===== config.mk =====
export PLATFORM = ihp-sg13g2
export DESIGN_NAME = switch_egress_queue
export DESIGN_NICKNAME = d
export VERILOG_FILES = /design/src/rtl/switch_egress_queue.sv
export SDC_FILE = /design/constraint.sdc
export NUM_CORES = 1
export LEC_CHECK = 0
export BUFFER_PORTS_ARGS = -buffer_cell sg13g2_buf_2
export CORE_MARGIN = 20
export CORE_UTILIZATION = 40
export DETAILED_ROUTE_END_ITERATION = 6
export SYNTH_ARGS = -nofsm -noshare
export SYNTH_HDL_FRONTEND = slang
export SYNTH_SLANG_ARGS = --single-unit

===== constraint.sdc =====
create_clock -name clk -period 2.2 [get_ports clk]
set_input_delay 0.22 -clock clk [delete_from_list [all_inputs] [get_ports clk]]
set_output_delay 0.22 -clock clk [all_outputs]
set_load 0.005 [all_outputs]

===== src/rtl/switch_egress_queue.sv =====
// Per-output-port egress buffer: a first-word-fall-through FIFO fed by the switch output lane.
// It counts packets dropped on overflow and packets misrouted to this port, both saturating.
module switch_egress_queue #(
  parameter logic [3:0]  PORT_MASK = 4'b0001,
  parameter int unsigned DEPTH     = 8,
  parameter int unsigned CNT_W     = 16
) (
  input  logic                     clk,
  input  logic                     rst_n,
  input  logic                     valid_in,
  input  logic [3:0]               source_in,
  input  logic [3:0]               target_in,
  input  logic [7:0]               data_in,
  output logic                     valid_out,
  input  logic                     ready_out,
  output logic [3:0]               source_out,
  output logic [3:0]               target_out,
  output logic [7:0]               data_out,
  output logic [$clog2(DEPTH):0]   level,
  output logic [CNT_W-1:0]         drop_cnt,
  output logic [CNT_W-1:0]         misroute_cnt
);

  localparam int unsigned PTR_W = $clog2(DEPTH);
  localparam int unsigned LVL_W = PTR_W + 1;
  localparam int unsigned ENT_W = 16;

  logic [ENT_W-1:0] mem [DEPTH];
  logic [PTR_W-1:0] rptr, wptr, rptr_nxt, wptr_nxt;
  logic [LVL_W-1:0] level_nxt;
  logic [ENT_W-1:0] in_ent, head_nxt;
  logic             match, pop, full, wr, drop, misroute;

  // Next-state decode for pointers, level and the registered head entry
  always_comb begin
    match     = valid_in && ((target_in & PORT_MASK) != 4'b0000);
    pop       = valid_out && ready_out;
    full      = (level == LVL_W'(DEPTH));
    wr        = match && (!full || pop);
    drop      = match && full && !pop;
    misroute  = valid_in && !match;
    in_ent    = {source_in, target_in, data_in};
    rptr_nxt  = pop ? rptr + PTR_W'(1) : rptr;
    wptr_nxt  = wr  ? wptr + PTR_W'(1) : wptr;
    level_nxt = level;
    if (wr && !pop) begin
      level_nxt = level + LVL_W'(1);
    end else if (pop && !wr) begin
      level_nxt = level - LVL_W'(1);
    end
    head_nxt = '0;
    // The new head is the incoming packet when every older entry is gone
    if (level_nxt != '0) begin
      if (wr && (rptr_nxt == wptr)) begin
        head_nxt = in_ent;
      end else begin
        head_nxt = mem[rptr_nxt];
      end
    end
  end

  // Storage array, no reset needed: contents are only visible through the head register
  always_ff @(posedge clk) begin
    if (rst_n && wr) begin
      mem[wptr] <= in_ent;
    end
  end

  always_ff @(posedge clk) begin
    if (!rst_n) begin
      rptr         <= '0;
      wptr         <= '0;
      level        <= '0;
      drop_cnt     <= '0;
      misroute_cnt <= '0;
      valid_out    <= 1'b0;
      source_out   <= '0;
      target_out   <= '0;
      data_out     <= '0;
    end else begin
      rptr      <= rptr_nxt;
      wptr      <= wptr_nxt;
      level     <= level_nxt;
      valid_out <= (level_nxt != '0);
      {source_out, target_out, data_out} <= head_nxt;
      if (drop && (drop_cnt != '1)) begin
        drop_cnt <= drop_cnt + CNT_W'(1);
      end
      if (misroute && (misroute_cnt != '1)) begin
        misroute_cnt <= misroute_cnt + CNT_W'(1);
      end
    end
  end

endmodule


==> results.md, run 1 <==
* Yosys warning count at 1
* CTS root buffer: sg13g2_buf_8
* Worst hold path class: in2reg
* Internal power at around 0.008 W
* Leading register cell type out of synthesis: sg13g2_dfrbpq_1
* Crit start category: register
* Floorplan die area at between 50000 and 60000 µm²
* Die Y-Extent at 245 µm
* Number of ports placed on the die boundary at 73
* Maximum number of buffers from clock root to sink at 3
* Proportion of synthesized chip area in sequential cells at 0.547
* Top-count cell post-synth: sg13g2_dfrbpq_1
* Share of total power consumed by net switching at 0.184
* Top delay family on crit path: simple AND/OR/NAND/NOR gates
* Relative contribution of the clock network to total power at 0.326
* Ratio of total power to cell area at roughly 500 nW/µm²
* Setup TNS after final layout at 0 ps
* Clock sink total at roughly 190
* Commonest cells post-synth: sg13g2_dfrbpq_1, sg13g2_mux2_1, sg13g2_nor2_1, sg13g2_buf_1, sg13g2_a21oi_1
* Total count of hold-check failures in the final report at 0
* Crit path capture type: register
* Number of max-slew violations in the final report at 0
* Fill cell count at 2309
* Routed vias at about 5900
* Seq cells post-synth at 187
* Number of well-tap cells placed at 0
* Maximum number of pins on one net before global-route repair at 17
* Worst setup path category: reg2reg
* Final worst path period share at 0.859
* Antenna diode instance count at 0
* CTS Buf Count at 49
* Port-buffer cells at a little over 70
* Combinational Power Share at 0.128
* Net load switching power at ~0.0018 W
* Finished Core Util at 0.482
* Via/cell ratio at about 5.6
* Wire length of the first global-routing pass at ~45000 µm
* Number of nets in the layout at between 1000 and 1500
* Count of routing violations after the opening detailed-route iteration at 293
* Buffering stage count on the worst path with inverters included at 1
* Number of post-CTS setup repair buffers at 0
* Congestion Overflow GR at 0
* Share of post-route cells with drive strength above 1 at 0.140
* Reported max-cap violation count at 0
* Overall power of the completed layout at 0.00986 W
* Gr usage total at 0.0655
* Number of search-and-repair iterations in the first detailed-routing pass at 4
* Highest clock rate at roughly 0.53 GHz
* CP required at 2450 ps
* Core Rows at between 50 and 60
* Total DRC errors in the routed layout at 0
* Violations in the final reports: max-fanout violations
* TritonCTS clock tree: done
* Number of max-fanout violations in the final report at 1
* Placed Instances at between 1000 and 1500
* Synth Instances at 752
* Combined area of the multi-input logic cells at between 6000 and 7000 µm²
* Initial cell density of the core at 0.410
* Worst Max-Slew Pin Slew at between 400 and 500 ps
* Worst-case clock skew at between 7 and 8 ps
* Maximum resistive drop on vdd at 4.78 mV
* RSZ-0062 raised after global routing: no
* Area of all sequential standard cells at between 9000 and 10000 µm²
* CP max FO at 8
* Clock-pin slew on the worst setup and hold paths at around 30 ps
* Post-detailed-routing wire length at 28300 µm
* Worst path slowest cell: sg13g2_nor2_1
* Placer congestion estimate at around 0.47
* Cell accounting for the most synthesized area: sg13g2_dfrbpq_1
* Cts repair resizes at 0
* Top cells by area in the synthesized netlist: sg13g2_dfrbpq_1, sg13g2_mux2_1, sg13g2_mux4_1
* Cell Count, Final, Fillers Out at between 1000 and 1500
* Chip width at roughly 240 µm
* Result of the run: finished, violations left
* Top cell type's share of synthesized area at 0.547
* H-tree levels at 5
* Ordered cell list for the critical path: nand2_2, nand3_1, nand3_1, or2_1, nor2_1, buf_1, mux2_1
* Synthesized cell area at between 15000 and 20000 µm²
* Max_slew headroom at 0.833
* Critical path arrival at about 2100 ps
* Lkg Pwr at approximately 1400 nW
* Vias in the first global route at between 6000 and 7000
* Most frequent cell on the critical path: sg13g2_nand3_1
* Remaining antenna violation count at 0
* Number of antenna violations at the first check in global routing at 0
* Insertion delay of the later-clocked pin in the worst-skew pair at 370 ps
* Clock period minus worst slack at ~1900 ps
* Slowest cell delay on critical path at about 350 ps
* Relative contribution of sequential cells to total power at 0.545
* Average wire per cell in the routed design at between 20 and 30 µm
* Post-synthesis area per instance at about 22 µm²
* Hold slack final at approximately 40 ps
* Area of the core at just over 40000 µm²
* Area Growth Syn to Fin at 17.6%
* Setup slack of the worst register-to-register path at between 300 and 400 ps
* Library cells used by synthesis at 39
* Count of endpoints failing setup in the final report at 0
* Count of hold buffers inserted by post-cts repair at 0
* Placed wire-length estimate after detailed placement at ~21000 µm
-- worst reg2reg max path, stage delays in order, from the launching register on --
cell and delay, ps:
sg13g2_dfrbpq_1 270, sg13g2_nand2_2 170, sg13g2_nand3_1 100, sg13g2_nand3_1 180
sg13g2_or2_1 190, sg13g2_nor2_1 350, sg13g2_buf_1 310, sg13g2_mux2_1 210
-- cell usage in the layout (no fill, tap or decap), drive strengths merged --
cell | synthesis | layout
a21o | 2 | 2
a21oi | 23 | 23
a221oi | 20 | 20
a22oi | 3 | 3
and2 | 22 | 22
and3 | 2 | 2
and4 | 3 | 3
buf | 70 | 191
dfrbpq | 187 | 187
inv | 16 | 21
mux2 | 137 | 137
mux4 | 16 | 16
nand2 | 20 | 20
nand2b | 6 | 6
nand3 | 14 | 14
nand4 | 11 | 11
nor2 | 83 | 83
nor2b | 19 | 19
nor3 | 31 | 31
nor4 | 5 | 5
o21ai | 11 | 11
or2 | 11 | 11
or3 | 2 | 2
or4 | 1 | 1
tiehi | 1 | 187
xnor2 | 17 | 17
xor2 | 19 | 19
-- per-stage QoR --
stage,area (µm²),setup slack (ps)
floorplan,18100,755
global placement,18200,286
detailed placement,18200,273
CTS,19700,278
global route,19700,132
finish,19700,310
-- kinds of logic after synthesis --
group | synth area share
multiplexers | 0.185
other | 0.000433
AND/OR/NAND/NOR | 0.125
flip-flops | 0.547
AO/OA/AOI/OAI | 0.0395
XOR/XNOR | 0.0312
buffers and inverters | 0.0717
-- power by group through the flow --
stage / clock, W / combinational (W) / sequential [W]
finish: 0.00322 / 0.00127 / 0.00538
global route: 0.00342 / 0.00142 / 0.00541
CTS: 0.00328 / 0.00129 / 0.00538
detailed placement: 0 / 0.00128 / 0.00542
global placement: 0 / 0.00128 / 0.00541
floorplan: 0 / 0.00103 / 0.00536
-- path summary, 6_finish.rpt --
kind / start / cells past startpoint / endpoint
worst max-delay path: valid_out$_SDFF_PN0_ / 7 / mem[4][2]$_DFFE_PP_
worst min-delay path: data_in[2] / 3 / data_out[2]$_SDFF_PN0_
worst max register to register: valid_out$_SDFF_PN0_ / 7 / mem[4][2]$_DFFE_PP_
worst min register to register: misroute_cnt[8]$_SDFFE_PN0P_ / 2 / misroute_cnt[8]$_SDFFE_PN0P_
-- registers in the layout (all words and copies together), names as in the netlist --
name          cells
misroute_cnt     16
valid_out         1
drop_cnt         16
wptr              3
target_out        4
level             4
mem             128
rptr              3
data_out          8
source_out        4
-- per-layer routing --
metal   routed length (µm)  GRT usage  share of wire
Metal2               15000      0.160           0.53
Metal3               12600      0.107           0.45
Metal4                 635   0.000810          0.022
Metal5                  20          0        0.00071
-- layout make-up --
type / count / area share
clock buffers: 49 / 0.0764
clock inverters: 5 / 0.00138
inverters: 16 / 0.00451
multi-input cells: 478 / 0.324
flip-flops and latches: 187 / 0.465
tie cells: 187 / 0.0689
repair buffers: 142 / 0.0595
No activity file was read; power rests on OpenSTA's default activity.
==> inputs of run 2 (changes only) <==
- CORE_UTILIZATION: 40 -> 46
- PLACE_DENSITY: default -> 0.66
==> run 2 against run 1 <==
The run still ends with max-fanout violations unresolved. Worst hold slack improved by 3.7 ps. Highest routed layer is now Metal4. Register-to-register slack better by 50 ps. Fmax grew 2.6%.
==> results.md, run 2 (synthesized netlist as in run 1, its figures left out) <==
* Register with the most flip-flops: mem
* TritonCTS clock tree: done
* Core Rows at 49
* Remaining antenna violation count at 0
* Count of endpoints failing setup in the final report at 0
* Placer congestion estimate at about 0.50
* Maximum number of buffers from clock root to sink at 3
* Number of well-tap cells placed at 0
* Count of routing violations after the opening detailed-route iteration at about 260
* Max reg flops at between 100 and 150
* Initial cell density of the core at 0.475
* Placed wire-length estimate after detailed placement at between 20000 and 25000 µm
* Critical path arrival at between 2000 and 2500 ps
* Most frequent cell on the critical path: sg13g2_nand3_1
* Clock sink total at ~190
* Violations in the final reports: max-fanout violations
* CP required at 2470 ps
* Registers with the highest flip-flop counts: mem x128, drop_cnt x16, misroute_cnt x16
* Vias in the first global route at 6389
* CP max FO at 8
* Max_slew headroom at 0.811
* Worst path slowest cell: sg13g2_buf_1
* Number of search-and-repair iterations in the first detailed-routing pass at 4
* Top delay family on crit path: simple AND/OR/NAND/NOR gates
* Maximum number of pins on one net before global-route repair at 17
* Via/cell ratio at between 5 and 6
* Highest clock rate at between 0.5 and 0.6 GHz
* Gr usage total at 0.0708
* Post-detailed-routing wire length at 28100 µm
* Ordered cell list for the critical path: nand2_2, nand3_1, and2_1, nand3_1, nor2_1, buf_1, mux2_1
* Maximum resistive drop on vdd at 4.51 mV
* Number of antenna violations at the first check in global routing at 0
* Setup TNS after final layout at 0 ps
* Slowest cell delay on critical path at 310 ps
* CTS Buf Count at 49
* Port-buffer cells at just over 70
* Hold slack final at about 44 ps
* Number of max-fanout violations in the final report at 1
* Total DRC errors in the routed layout at 0
* Buffering stage count on the worst path with inverters included at 1
* Finished Core Util at 0.560
* Fill cell count at 1847
* Number of post-CTS setup repair buffers at 0
* Area of the core at between 30000 and 40000 µm²
* Clock period minus worst slack at about 1800 ps
* Number of max-slew violations in the final report at 0
* Crit start category: register
* Reported max-cap violation count at 0
* Antenna diode instance count at 0
* Share of post-route cells with drive strength above 1 at 0.142
* Result of the run: finished, violations left
* Total count of hold-check failures in the final report at 0
* Worst hold path class: in2reg
* H-tree levels at 5
* Clock-pin slew on the worst setup and hold paths at 30 ps
* Die Y-Extent at about 230 µm
* Worst Max-Slew Pin Slew at roughly 470 ps
* Number of ports placed on the die boundary at 73
* Crit path capture type: register
* Area Growth Syn to Fin at 17.9%
* Congestion Overflow GR at 0
* Average wire per cell in the routed design at between 20 and 30 µm
* Final worst path period share at 0.837
* CTS root buffer: sg13g2_buf_8
* Insertion delay of the later-clocked pin in the worst-skew pair at 390 ps
* Lkg Pwr at 1090 nW
* RSZ-0062 raised after global routing: no
* Floorplan die area at about 53000 µm²
* Setup slack of the worst register-to-register path at 360 ps
* Number of nets in the layout at between 1000 and 1500
* Most frequent cells in the layout: sg13g2_dfrbpq_1, sg13g2_tiehi, sg13g2_mux2_1
* Overall power of the completed layout at 0.00985 W
* Non-Filler Cell Area, Final at about 20000 µm²
* Worst setup path category: reg2reg
* Wire length of the first global-routing pass at between 40000 and 50000 µm
* Routed vias at slightly below 6000
* Chip width at 231 µm
* Ratio of total power to cell area at between 400 and 500 nW/µm²
* Area after DPL at 18200 µm²
* Worst-case clock skew at between 20 and 25 ps
-- run 2: cell types whose count changed in the layout (fill, tap and decap cells not counted) --
| cell | previous run | this run |
|---|---|---|
| sg13g2_buf_1 | 67 | 63 |
| sg13g2_buf_2 | 74 | 78 |
| sg13g2_buf_4 | 1 | 0 |
| sg13g2_dlygate4sd3_1 | 0 | 4 |
-- run 2: per-stage QoR --
stage	instances	setup slack [ps]
floorplan	938	755
global placement	1009	309
global route	1067	200
finish	1067	358
CTS	1063	334
detailed placement	1009	289
-- run 2: final cells by class --
class                   count  area (µm²)  share of cell area
flip-flops and latches    187        9160               0.464
inverters                  16        88.9             0.00450
clock inverters             5        27.2             0.00138
clock buffers              49        1500              0.0762
multi-input cells         478        6380               0.323
repair buffers            145        1230              0.0623
tie cells                 187        1360              0.0687
-- run 2: metal layers --
metal   routed length, µm  part of all wire  track usage  vias up
Metal1                  -                 -            -     3203
Metal2              14600              0.52        0.165     2643
Metal5                  0                 0            0        -
Metal3              13300              0.47        0.122       41
Metal4                211            0.0075            0        0
-- run 2: worst paths after layout --
path | from | depth (start not counted) | end
worst max-delay path | valid_out$_SDFF_PN0_ | 7 | mem[7][12]$_DFFE_PP_
worst min-delay path | data_in[2] | 3 | data_out[2]$_SDFF_PN0_
worst min register to register | mem[0][8]$_DFFE_PP_ | 1 | mem[0][8]$_DFFE_PP_
worst max register to register | valid_out$_SDFF_PN0_ | 7 | mem[7][12]$_DFFE_PP_
-- run 2: where the power goes --
| part | switching (W) | internal, W | total [W] |
|---|---|---|---|
| clock network | 0.00104 | 0.00216 | 0.00321 |
| registers | 0.000160 | 0.00522 | 0.00538 |
| logic | 0.000599 | 0.000662 | 0.00126 |
-- run 2: worst register-to-register path, stage delays in order, from the launching register on --
cell,delay [ps]
sg13g2_dfrbpq_1,260
sg13g2_nand2_2,170
sg13g2_nand3_1,110
sg13g2_and2_1,160
sg13g2_nand3_1,220
sg13g2_nor2_1,290
sg13g2_buf_1,310
sg13g2_mux2_1,220
-- run 2: repair_timing --
action,4_1_cts,5_1_grt
hold endpoints to repair,0,5
resized for setup,0,0
hold buffers,0,4
